`src/rtl/mdu_iter_if.sv`:
```
// Request/result bundle between the execute stage and the iterative multiply/divide unit.
// The master drives the request side; the slave (mdu_iter) drives busy and the HI/LO registers.
interface mdu_iter_if #(
  parameter int unsigned WIDTH = 32
);
  logic             op_valid;
  logic [3:0]       op;
  logic [WIDTH-1:0] src_a;
  logic [WIDTH-1:0] src_b;
  logic             cancel;
  logic             busy;
  logic [WIDTH-1:0] hi;
  logic [WIDTH-1:0] lo;

  modport master (
    output op_valid, op, src_a, src_b, cancel,
    input  busy, hi, lo
  );

  modport slave (
    input  op_valid, op, src_a, src_b, cancel,
    output busy, hi, lo
  );
endinterface

```
`src/rtl/mdu_iter.sv`:
```
// Iterative radix-2 multiply/divide unit with HI/LO result registers.
// One partial-product / partial-remainder bit per cycle; WIDTH iterations plus a fix-up cycle.
// Optional feature: define MDU_MADD_EN to implement MADD/MADDU/MSUB/MSUBU accumulation into
// HI/LO. Without it those op codes are treated as no-ops and the accumulator adder is absent.
module mdu_iter #(
  parameter int unsigned WIDTH = 32
) (
  input  logic        clk,
  input  logic        reset,
  mdu_iter_if.slave   bus
);

  localparam int unsigned CntW = $clog2(WIDTH);

  typedef enum logic [1:0] {StIdle, StCalc, StFix} state_e;

  state_e             state_q, state_d;
  logic [CntW-1:0]    cnt_q, cnt_d;
  logic               div_q, div_d;       // 1: divide, 0: multiply
  logic               neg_q, neg_d;       // negate product / quotient at fix-up
  logic               rneg_q, rneg_d;     // negate remainder at fix-up
  logic               bzero_q, bzero_d;   // divisor was zero
  logic [WIDTH-1:0]   opnd_q, opnd_d;     // multiplicand or divisor magnitude
  logic [2*WIDTH-1:0] prod_q, prod_d;     // {partial product} or {remainder, dividend/quotient}
  logic [WIDTH-1:0]   hi_q, hi_d;
  logic [WIDTH-1:0]   lo_q, lo_d;
  logic               busy_q, busy_d;
`ifdef MDU_MADD_EN
  logic               acc_q, acc_d;
  logic               sub_q, sub_d;
`endif

  // Request decode and operand magnitude conversion
  logic             is_arith, is_signed, op_div, op_mthi, op_mtlo;
  logic             a_neg, b_neg;
  logic [WIDTH-1:0] a_mag, b_mag;

  always_comb begin
`ifdef MDU_MADD_EN
    is_arith = bus.op[0];
`else
    is_arith = bus.op[0] & ~bus.op[3];
`endif
    is_signed = ~bus.op[1];
    op_div    = ~bus.op[3] & bus.op[2];
    op_mthi   = (bus.op == 4'b0010);
    op_mtlo   = (bus.op == 4'b0100);
    a_neg     = is_signed & bus.src_a[WIDTH-1];
    b_neg     = is_signed & bus.src_b[WIDTH-1];
    a_mag     = a_neg ? -bus.src_a : bus.src_a;
    b_mag     = b_neg ? -bus.src_b : bus.src_b;
  end

  // One iteration of shift-add multiply and restoring divide
  logic [WIDTH:0]     mul_sum;
  logic [2*WIDTH-1:0] mul_next;
  logic [WIDTH:0]     div_shift, div_diff;
  logic               div_ok;
  logic [2*WIDTH-1:0] div_next;

  always_comb begin
    mul_sum   = {1'b0, prod_q[2*WIDTH-1:WIDTH]} + (prod_q[0] ? {1'b0, opnd_q} : '0);
    mul_next  = {mul_sum, prod_q[WIDTH-1:1]};
    div_shift = {prod_q[2*WIDTH-1:WIDTH], prod_q[WIDTH-1]};
    div_diff  = div_shift - {1'b0, opnd_q};
    // Remainder stays below the divisor, so bit WIDTH of the difference is set only on borrow.
    div_ok    = ~div_diff[WIDTH];
    div_next  = {div_ok ? div_diff[WIDTH-1:0] : div_shift[WIDTH-1:0],
                 prod_q[WIDTH-2:0], div_ok};
  end

  // Sign correction of the finished result
  logic [2*WIDTH-1:0] mul_res;
  logic [WIDTH-1:0]   quo, rem, div_lo, div_hi;
`ifdef MDU_MADD_EN
  logic [2*WIDTH-1:0] acc_res;
`endif

  always_comb begin
    mul_res = neg_q ? -prod_q : prod_q;
    quo     = prod_q[WIDTH-1:0];
    rem     = prod_q[2*WIDTH-1:WIDTH];
    // Divide by zero: remainder already equals |src_a| and gets the dividend's sign back.
    div_lo  = bzero_q ? '1 : (neg_q ? -quo : quo);
    div_hi  = rneg_q ? -rem : rem;
`ifdef MDU_MADD_EN
    acc_res = sub_q ? ({hi_q, lo_q} - mul_res) : ({hi_q, lo_q} + mul_res);
`endif
  end

  // Next-state, datapath and HI/LO update
  always_comb begin
    state_d = state_q;
    cnt_d   = cnt_q;
    div_d   = div_q;
    neg_d   = neg_q;
    rneg_d  = rneg_q;
    bzero_d = bzero_q;
    opnd_d  = opnd_q;
    prod_d  = prod_q;
    hi_d    = hi_q;
    lo_d    = lo_q;
`ifdef MDU_MADD_EN
    acc_d   = acc_q;
    sub_d   = sub_q;
`endif

    unique case (state_q)
      StIdle: begin
        if (bus.op_valid && !bus.cancel) begin
          if (is_arith) begin
            state_d = StCalc;
            cnt_d   = '0;
            div_d   = op_div;
            rneg_d  = a_neg;
            neg_d   = a_neg ^ b_neg;
            bzero_d = (bus.src_b == '0);
`ifdef MDU_MADD_EN
            acc_d   = bus.op[3];
            sub_d   = bus.op[2];
`endif
            if (op_div) begin
              opnd_d = b_mag;
              prod_d = {{WIDTH{1'b0}}, a_mag};
            end else begin
              opnd_d = a_mag;
              prod_d = {{WIDTH{1'b0}}, b_mag};
            end
          end else if (op_mthi) begin
            hi_d = bus.src_a;
          end else if (op_mtlo) begin
            lo_d = bus.src_a;
          end
        end
      end
      StCalc: begin
        if (bus.cancel) begin
          state_d = StIdle;
        end else begin
          prod_d = div_q ? div_next : mul_next;
          cnt_d  = cnt_q + CntW'(1);
          if (cnt_q == CntW'(WIDTH - 1)) begin
            state_d = StFix;
          end
        end
      end
      StFix: begin
        state_d = StIdle;
        if (!bus.cancel) begin
          if (div_q) begin
            hi_d = div_hi;
            lo_d = div_lo;
`ifdef MDU_MADD_EN
          end else if (acc_q) begin
            {hi_d, lo_d} = acc_res;
`endif
          end else begin
            {hi_d, lo_d} = mul_res;
          end
        end
      end
      default: state_d = StIdle;
    endcase

    busy_d = (state_d != StIdle);
  end

  // State and result registers
  always_ff @(posedge clk or posedge reset) begin
    if (reset) begin
      state_q <= StIdle;
      cnt_q   <= '0;
      div_q   <= 1'b0;
      neg_q   <= 1'b0;
      rneg_q  <= 1'b0;
      bzero_q <= 1'b0;
      opnd_q  <= '0;
      prod_q  <= '0;
      hi_q    <= '0;
      lo_q    <= '0;
      busy_q  <= 1'b0;
`ifdef MDU_MADD_EN
      acc_q   <= 1'b0;
      sub_q   <= 1'b0;
`endif
    end else begin
      state_q <= state_d;
      cnt_q   <= cnt_d;
      div_q   <= div_d;
      neg_q   <= neg_d;
      rneg_q  <= rneg_d;
      bzero_q <= bzero_d;
      opnd_q  <= opnd_d;
      prod_q  <= prod_d;
      hi_q    <= hi_d;
      lo_q    <= lo_d;
      busy_q  <= busy_d;
`ifdef MDU_MADD_EN
      acc_q   <= acc_d;
      sub_q   <= sub_d;
`endif
    end
  end

  assign bus.busy = busy_q;
  assign bus.hi   = hi_q;
  assign bus.lo   = lo_q;

endmodule
```
`src/flat_wrapper.sv`:
```
// flat-port wrapper written by rule: the top's interface ports become plain ports
module mdu_iter_flat 
#(
  parameter int unsigned WIDTH = 32
)
  (clk, reset, bus_op_valid, bus_op, bus_src_a, bus_src_b, bus_cancel, bus_busy, bus_hi, bus_lo);
  mdu_iter_if #(.WIDTH(WIDTH)) bus_i ();
  input  logic clk;
  input  logic reset;
  input wire logic [$bits(bus_i.op_valid)-1:0] bus_op_valid;
  input wire logic [$bits(bus_i.op)-1:0] bus_op;
  input wire logic [$bits(bus_i.src_a)-1:0] bus_src_a;
  input wire logic [$bits(bus_i.src_b)-1:0] bus_src_b;
  input wire logic [$bits(bus_i.cancel)-1:0] bus_cancel;
  output wire logic [$bits(bus_i.busy)-1:0] bus_busy;
  output wire logic [$bits(bus_i.hi)-1:0] bus_hi;
  output wire logic [$bits(bus_i.lo)-1:0] bus_lo;
  assign bus_i.op_valid = bus_op_valid;
  assign bus_i.op = bus_op;
  assign bus_i.src_a = bus_src_a;
  assign bus_i.src_b = bus_src_b;
  assign bus_i.cancel = bus_cancel;
  assign bus_busy = bus_i.busy;
  assign bus_hi = bus_i.hi;
  assign bus_lo = bus_i.lo;
  mdu_iter #(.WIDTH(WIDTH)) u_core (.clk(clk), .reset(reset), .bus(bus_i));
endmodule
```
`config.mk`:
```
export PLATFORM = asap7
export DESIGN_NAME = mdu_iter_flat
export DESIGN_NICKNAME = d
export VERILOG_FILES = /design/src/rtl/mdu_iter_if.sv /design/src/rtl/mdu_iter.sv /design/src/flat_wrapper.sv
export SDC_FILE = /design/constraint.sdc
export NUM_CORES = 1
export LEC_CHECK = 0
export BUFFER_PORTS_ARGS = -buffer_cell BUFx4_ASAP7_75t_R
export CAP_MARGIN = 20
export CORE_AREA = 1.5 1.5 21.8 22
export CORNER = TC
export CTS_CLUSTER_SIZE = 28
export DETAILED_ROUTE_END_ITERATION = 6
export DIE_AREA = 0 0 23.3 23.5
export GPL_ROUTABILITY_DRIVEN = 0
export PLACE_DENSITY = 0.86
export SETUP_SLACK_MARGIN = 20.0
export SLEW_MARGIN = 5
export SYNTH_ARGS = -nofsm -noshare
export SYNTH_HDL_FRONTEND = slang
export SYNTH_SLANG_ARGS = --single-unit
```
`constraint.sdc`:
```
# times in ps, capacitances in fF
create_clock -name clk -period 1785 [get_ports clk]
set_input_delay 89.25 -clock clk [delete_from_list [all_inputs] [get_ports clk]]
set_output_delay 89.25 -clock clk [all_outputs]
set_load 5 [all_outputs]
```
# == After elaboration in Yosys (flattened, before gate mapping) ==
# Cells that the tools add are included.
# word_totals
mem_count,0
register_bits,172
latch_bits,0
input_bits,72
elab_cells,88
mem_bits_rw,0
out_inout_bits,65
rom_bits,0
# classes
mul,0
n_div,0
shifts,0
n_mux,37
n_addsub,8
eq_ne,13
magnitude_cmp,0
bitwise,8
n_reduce_logical,11
# op_table
operator,n
two-way mux 32 bit,20
two-way mux 64 bit,5
negator 32 bit,4
case mux 32 bit (2 select lines),2
case mux 64 bit (2 select lines),1
negator 64 bit,1
adder 32 x 33 -> 33 bit,1
subtractor 33 x 32 -> 33 bit,1
zero test 32 bit,1
two-way mux 5 bit,3
case mux 5 bit (2 select lines),1
two-way mux 2 bit,4
inequality test 2 x 1 -> 1 bit (second input constant),4
inequality test 2 bit (second input constant),4
AND reduction 6 bit,1
nonzero test 2 bit,3
adder 5 x 1 -> 5 bit (second input constant),1
== test 5 bit (second input constant),1
AND reduction 5 bit,1
bitwise AND 1 bit,4
== test 4 x 2 -> 1 bit (second input constant),1
== test 4 x 3 -> 1 bit (second input constant),1
case mux 2 bit (2 select lines),1
AND reduction 4 bit,1
8 further kinds,10

# == Logic depth before layout (Yosys ltp) ==
# Gate-level depths: netlist of run 1.
# depth
ltp_word,7
mapped_depth,18
ltp_nobuf,13

# == Least setup slack after synthesis of run 1 ==
# No wires, ideal clock.
# synth_timing
path_kind,flip-flop to flip-flop
start,register u_core.prod_q[0]
end,register u_core.prod_q[55]
required_time_ps,1763.5
slack_ps,1080.1
stages_incl_launch_ff,19
arrival_time_ps,683.4
synth_period_minus_slack_ps,704.9
path_buffers,6
setup_time_ps,21.5
cell_sequence,DFFASRHQNx1 BUFx2 BUFx2 BUFx2 BUFx2 BUFx2 BUFx2 OR3x1 FAx1 AO32x1 OA31x2 AO211x2 AO221x1 AO21x1 AO221x1 NAND2x1 AND2x2 XNOR2x2 AO221x1
# synth_via
elab_chain_len,5
# synth_lines
item,line,source
"start, declared",mdu_iter.sv:24,"logic [2*WIDTH-1:0] prod_q, prod_d;"
"start signal, assigned",mdu_iter.sv:194,prod_q <= prod_d;
two-way mux 32 bit,mdu_iter.sv:62,"mul_sum = {1'b0, prod_q[2*WIDTH-1:WIDTH]} + (prod_q[0] ? {1'b0, opnd_q} : '0);"
adder 32 x 33 -> 33 bit,mdu_iter.sv:62,
two-way mux 64 bit,mdu_iter.sv:140,prod_d = div_q ? div_next : mul_next;
two-way mux 64 bit,mdu_iter.sv:137,if (bus.cancel) begin
case mux 64 bit (2 select lines),mdu_iter.sv:108,unique case (state_q)
# No other way between the ends. The select of a mux whose other input is x is not followed.
# A chain may end at the register's enable or synchronous reset.

# == Worst setup path after layout of run 1 ==
# layout_timing
start,register u_core.prod_q[36]
end,register u_core.prod_q[53]
# layout_via
elab_chain_len,5
word_cells_on_any_way,6
cone_classes,2 x add/sub; 4 x mux
# layout_lines
item,line,source
subtractor 33 x 32 -> 33 bit,mdu_iter.sv:65,"div_diff = div_shift - {1'b0, opnd_q};"
two-way mux 32 bit,mdu_iter.sv:68,"div_next = {div_ok ? div_diff[WIDTH-1:0] : div_shift[WIDTH-1:0],"
two-way mux 64 bit *,mdu_iter.sv:140,
two-way mux 64 bit *,mdu_iter.sv:137,
case mux 64 bit (2 select lines) *,mdu_iter.sv:108,
# Mark *: on every way between the ends. The rest lies on a longest branch, timed or not. The select of a mux whose other input is x is not followed.

==> impl_metrics.yaml, run 1 <==
status:
  outcome: "finished clean"
clocking:
  postCtsSetupBuffers: 0
  clock_latency_ps: 94
  cts_max_path_buffers: 2
  root_buffer: "BUFx4"
  ctsHoldBuffers: 0
  h-tree-depth: 4
  cts_tree: "built"
  cts.sinks: 172
  clk_pin_slew_worst_paths_ps: 20
  cts_made_buffers: 17
  cts_resized: 0
place:
  dp_hpwl_um: 5842
  io_buffers: 136
  placed_cells: 2498
yosys:
  syn-instance-count: 2195
  yosysTopAreaCell: "DFFASRHQNx1"
  async_reset_ff_share_pct: 100.0
  syn_avg_cell_area_sq_um: 0.1233
  synth_cell_type_count: 39
  synth_seq_cells: 172
  ys_top_cells_by_area: "DFFASRHQNx1, XNOR2x2, AO21x1, OA211x2, OA21x2"
  netlist.area_leader.share_pct: 24.08
  ys_seq_area_share_pct: 24.08
  synth_area_sq_um: 270.7
  synthFlopType: "DFFASRHQNx1"
  yosys_warnings: 1
timing:
  fin_crit_sh_pct: 37.80
  max_freq_ghz: 1.482
  finalCriticalPeriod_ps: 674.8
  fin_setup_tns_ps: 0
  drv_slew: 0
  worst_pin_slew_ps: 293.4
  finalClockSkew_ps: 8.688
  rsz0062_at_grt: "no"
  slew_headroom_pct: 8.315
  hold_violations: 0
  setup_viol: 0
route:
  wl_per_cell_um: 3.036
  post-route-drc-count: 0
  wl_m4_um: 1571
  vias: 22940
  drt_iter0_drc: 648
  drt-m2-wl_um: 2274
  wl_m3_um: 3525
  drt_first_pass_iters: 7
  wirelength_um: 7682
  vias_per_cell: 9.067
  postRouteAntennaNets: 0
worst_setup_path:
  path_cells: "INVx1 -> AO22x1 -> OA211x2 -> OA31x2 -> OR3x1 -> AND4x1 -> OR3x1 -> NAND2x1 -> BUFx3 -> AND2x2 -> XNOR2x2 -> AO222x2"
  endpoint_kind: "flop"
  slowest_stage: "DFFASRHQNx1"
  cpMostUsedCell: "OR3x1"
  cp_max_fo: 21
  cp-start-kind: "flop"
  worstPathRequired_ps: 1869
  critPathKind: "flop to flop"
  critPathArrivalTime_ps: 758
  slowest_delay_ps: 104
die:
  start_util_pct: 66.02
  die-width_um: 23.30
  coreArea_sq_um: 410.1
  dieArea_sq_um: 547.6
  rows: 75
  io_pins: 137
  die_h_um: 23.50
pwr:
  p_leak_nw: 227.6
  ir_worst_vdd_mv: 1.567
  p_per_area_nw_per_um2: 3442
cells_and_area:
  nNetsFinal: 2441
  antennaDiodeCount: 0
  final_cells: 2530
  drive_gt1_share_pct: 40.67
  area_growth_pct: 8.008
global_routing:
  grt_start_max_net_pins: 90
  overflow: 0
  grt_pass1_vias: 19040
  grt_pass1_wl_um: 11210
  grt_usage_pct: 16.37
worst_hold_path:
  hp-class: "input pin to asynchronous set/reset pin"
flow_run:
  drv_cap: 0
Yosys cell counts (41+ instances only):
cell type / n
NAND2x1: 137
AND3x1: 69
XOR2x2: 46
OR3x1: 80
AND2x2: 136
MAJx2: 44
OA21x2: 125
INVx1: 184
AO21x1: 250
DFFASRHQNx1: 172
BUFx2: 167
XNOR2x2: 220
OA211x2: 129
NOR2x1: 118
AND4x1: 41
logic make-up after synthesis:
logic type | Yosys count | share of synthesized area (%)
AND/OR/NAND/NOR | 663 | 22.04
adder cells (fa/ha/maj) | 46 | 2.283
other | 1 | 0.01616
XOR/XNOR | 266 | 15.76
flip-flops | 172 | 24.08
AO/OA/AOI/OAI | 691 | 28.22
buffers and inverters | 356 | 7.599
where the power goes:
part           switching (mW)  internal [mW]  total (mW)
combinational           0.317          0.361       0.679
clock                  0.0568         0.0481       0.105
sequential             0.0741          0.148       0.223
total                   0.448          0.558        1.01
per-layer routing:
layer | vias to the layer above | track usage, % | part of all wire [%]
M7 | - | 0 | 0
M6 | 0 | 0 | 0.10
M5 | 14 | 4.383 | 3.9
M4 | 251 | 6.975 | 20
M3 | 2657 | 31.26 | 46
M2 | 12190 | 38.04 | 30
M1 | 7826 | - | -
cell usage in the layout (no fill, tap or decap), types with 44 or more instances in the layout:
cell           n
BUFx4        137
DFFASRHQNx1  172
AO21x1       249
OA21x2       125
AND3x1        69
XNOR2x2      220
AND2x2       136
MAJx2         44
TIEHIx1      172
OR3x1         80
NOR2x1       118
OA211x2      129
INVx1        182
XOR2x2        46
NAND2x1      137
stage by stage:
stage                     power (mW)  utilization, %  cell area [sq um]  setup slack [ps]  hold slack [ps]
after floorplan               0.7968               -              278.2              1080            56.03
after global placement        0.8828           69.65              285.6              1142            57.72
after detailed placement      0.8902           69.65              285.6              1130            59.85
after CTS                     0.9940           71.31              292.4              1124            27.90
after global routing           1.029           71.31              292.4              1097            22.93
final                          1.006           71.31              292.4              1110            30.79
registers in the layout, indices dropped and copies added, names as in the netlist:
register         flops
u_core.bus.busy      1
u_core.bus.hi       32
u_core.rneg_q        1
u_core.prod_q       64
u_core.state_q       2
u_core.cnt_q         5
u_core.neg_q         1
u_core.bzero_q       1
u_core.bus.lo       32
u_core.opnd_q       32
u_core.div_q         1
area by class of cell:
cell class	count	area, sq um
clock inverter	14	3.251
clock buffer	18	3.543
multi-input combinational	1666	184.9
tap	150	4.374
fill	2072	117.6
inverter	187	8.281
tie	172	7.523
sequential	172	65.20
timing repair buffer	151	15.31
critical path, delay by kind of cell (launching register included):
family / cells / cell delay [ps]
buffers and inverters: 2 / 117
AND/OR/NAND/NOR: 5 / 243
AO/OA/AOI/OAI: 4 / 156
XOR/XNOR: 1 / 34
flip-flops: 1 / 104
final timing paths:
path | cells past startpoint | startpoint | endpoint | slack (ps)
max | 12 | u_core.prod_q[36]$_DFFE_PP0P_ | u_core.prod_q[53]$_DFFE_PP0P_ | 1110
min | 2 | reset | u_core.bus.lo[17]$_DFFE_PP0P_ | 31
max reg2reg | 12 | u_core.prod_q[36]$_DFFE_PP0P_ | u_core.prod_q[53]$_DFFE_PP0P_ | 1110
min reg2reg | 1 | u_core.cnt_q[3]$_DFFE_PP0P_ | u_core.cnt_q[3]$_DFFE_PP0P_ | 60
max in group asynchronous | 3 | reset | u_core.opnd_q[14]$_DFFE_PP0P_ | 1561
min in group clk | 3 | bus_op[1] | u_core.neg_q$_DFFE_PP0P_ | 33
Power figures use the tool's default switching activity.
==> inputs of run 2 (changes only) <==
--- a/config.mk
+++ b/config.mk
@@ -7,13 +7,13 @@
 export LEC_CHECK = 0
 export BUFFER_PORTS_ARGS = -buffer_cell BUFx4_ASAP7_75t_R
 export CAP_MARGIN = 20
-export CORE_AREA = 1.5 1.5 21.8 22
+export CORE_AREA = 1.5 1.5 22.4 22.6
 export CORNER = TC
 export CTS_CLUSTER_SIZE = 28
 export DETAILED_ROUTE_END_ITERATION = 6
-export DIE_AREA = 0 0 23.3 23.5
+export DIE_AREA = 0 0 23.9 24.1
 export GPL_ROUTABILITY_DRIVEN = 0
-export PLACE_DENSITY = 0.86
+export PLACE_DENSITY = 0.82
 export SETUP_SLACK_MARGIN = 20.0
 export SLEW_MARGIN = 5
 export SYNTH_ARGS = -nofsm -noshare
==> constraint.sdc (replaced) <==
# times in ps, capacitances in fF
create_clock -name clk -period 701 [get_ports clk]
set_input_delay 35.05 -clock clk [delete_from_list [all_inputs] [get_ports clk]]
set_output_delay 35.05 -clock clk [all_outputs]
set_load 5 [all_outputs]
==> run 2 against run 1 <==
Compared with the run above: wire length up 0.76%; sequential power increased by 130%; highest routed layer is now M7; critical path type unchanged; critical path depth increased by 2; global-route usage shrank 0.74 points; clock skew rose by 0.52 ps; final cell count up 2.3%; sequential cell count did not move.
==> impl_metrics.yaml, run 2 (synthesis gave the netlist of run 1 again) <==
cells_and_area:
  largest_reg_flops: 64
  nNetsFinal: 2494
  area_growth_pct: 9.731
  final_common_cell: "AO21x1"
  layout_common_cells: "AO21x1, XNOR2x2, INVx1"
  drive_gt1_share_pct: 41.96
  final_cells: 2587
  antennaDiodeCount: 0
  utilization_pct: 68.56
  fin_area_sq_um: 297.1
  top_register: "u_core.prod_q"
  fillers: 2193
clocking:
  clock_latency_ps: 94
  cts_tree: "built"
  cts.sinks: 172
  clk_pin_slew_worst_paths_ps: 21
  cts_max_path_buffers: 2
  cts_made_buffers: 17
  root_buffer: "BUFx4"
  h-tree-depth: 4
worst_hold_path:
  hp-class: "input pin to flop"
  worstHoldPathCells: 4
route:
  drt_first_pass_iters: 4
  vias_per_cell: 8.826
  drt_iter0_drc: 775
  post-route-drc-count: 0
  wl_per_cell_um: 2.992
  wirelength_um: 7740
  vias: 22830
  postRouteAntennaNets: 0
global_routing:
  grt_start_max_net_pins: 132
  grt_pass1_wl_um: 11300
  overflow: 0
  grt_usage_pct: 15.63
  grt_pass1_vias: 19360
pwr:
  ir_worst_vdd_mv: 3.893
  clkPwrFrac_pct: 10.3
  p_int_mw: 1.445
  p_per_area_nw_per_um2: 8676
  pwr-share-seq_pct: 20.2
  p_comb_share_pct: 69.6
  p_total_mw: 2.577
  p_sw_mw: 1.132
  p_leak_nw: 234.3
  switching_share_pct: 43.93
timing:
  slew_headroom_pct: 15.95
  max_freq_ghz: 1.585
  worst_pin_slew_ps: 269.0
  timing.hold.ws_ps: 4.667
  fin_crit_sh_pct: 90.01
  fin_setup_tns_ps: 0
  rsz0062_at_grt: "no"
  fin_ws_ps: 70.05
  finalCriticalPeriod_ps: 630.9
  finalClockSkew_ps: 9.209
  drv_slew: 0
  setup_viol: 0
  hold_violations: 0
die:
  dieArea_sq_um: 576.0
  rows: 77
  start_util_pct: 62.48
  die_h_um: 24.10
  die-width_um: 23.90
  io_pins: 137
  coreArea_sq_um: 433.3
worst_setup_path:
  rr_worst_depth: 14
  cp-start-kind: "flop"
  cp_max_fo: 13
  critPathArrivalTime_ps: 712
  endpoint_kind: "flop"
  critPathKind: "flop to flop"
  worstPathRequired_ps: 782
place:
  dp_hpwl_um: 5837
  io_buffers: 136
  placed_cell_area_sq_um: 287.8
  placed_cells: 2523
  dp_slack_ps: 85.49
status:
  outcome: "finished clean"
flow_run:
  drv_cap: 0
==> run 2: path summary, 6_finish.rpt <==
kind                                               from                       endpoint  slack [ps]
max                        u_core.opnd_q[0]$_DFFE_PP0P_  u_core.prod_q[42]$_DFFE_PP0P_          70
max reg2reg                u_core.opnd_q[0]$_DFFE_PP0P_  u_core.prod_q[42]$_DFFE_PP0P_          70
min                                       bus_src_b[27]     u_core.bzero_q$_DFFE_PP0P_           5
max in group asynchronous                         reset  u_core.prod_q[42]$_DFFE_PP0P_         482
min in group asynchronous                         reset  u_core.bus.lo[11]$_DFFE_PP0P_          13
min reg2reg                 u_core.cnt_q[3]$_DFFE_PP0P_    u_core.cnt_q[3]$_DFFE_PP0P_          58
==> run 2: worst max-delay path: stages (launching register included) <==
cell and delay, ps:
DFFASRHQNx1 80, INVx1 26, AND2x2 26, FAx1 25, MAJx2 40, OA211x2 36, OA31x2 25, OR3x1 43
AND4x1 36, OR3x1 61, NAND2x1 66, BUFx3 48, AND2x2 26, XNOR2x2 34, AO222x2 42
==> run 2: power by group through the flow <==
stage                     clock network, mW  logic (mW)  registers, mW
after floorplan                           0        1.58          0.445
after global placement                    0        1.74          0.519
after detailed placement                  0        1.76          0.523
after CTS                             0.263        1.77          0.516
after global routing                  0.273        1.84          0.526
final                                 0.265        1.79          0.520
==> run 2: layout make-up <==
type / count / area (sq um) / area share, %
inverters: 187 / 8.281 / 2.788
clock buffers: 19 / 3.747 / 1.261
repair buffers: 204 / 20.08 / 6.758
tie cells: 172 / 7.523 / 2.532
clock inverters: 13 / 2.829 / 0.9521
multi-input cells: 1666 / 184.9 / 62.25
well taps: 154 / 4.491 / 1.512
flip-flops and latches: 172 / 65.20 / 21.95
==> run 2: metal layers <==
layer	global-route usage, %	vias to the layer above	wire length [um]
M7	0	-	1
M6	0	2	3
M5	3.080	4	194
M4	5.987	196	1454
M3	30.81	2322	3703
M2	36.79	12380	2382
M1	-	7932	-
==> run 2: repair_timing <==
item / in CTS / in global routing
gates resized for setup: 0 / 0
endpoints found under the hold margin: 66 / 4
hold buffers: 30 / 1
setup buffers: 0 / 0
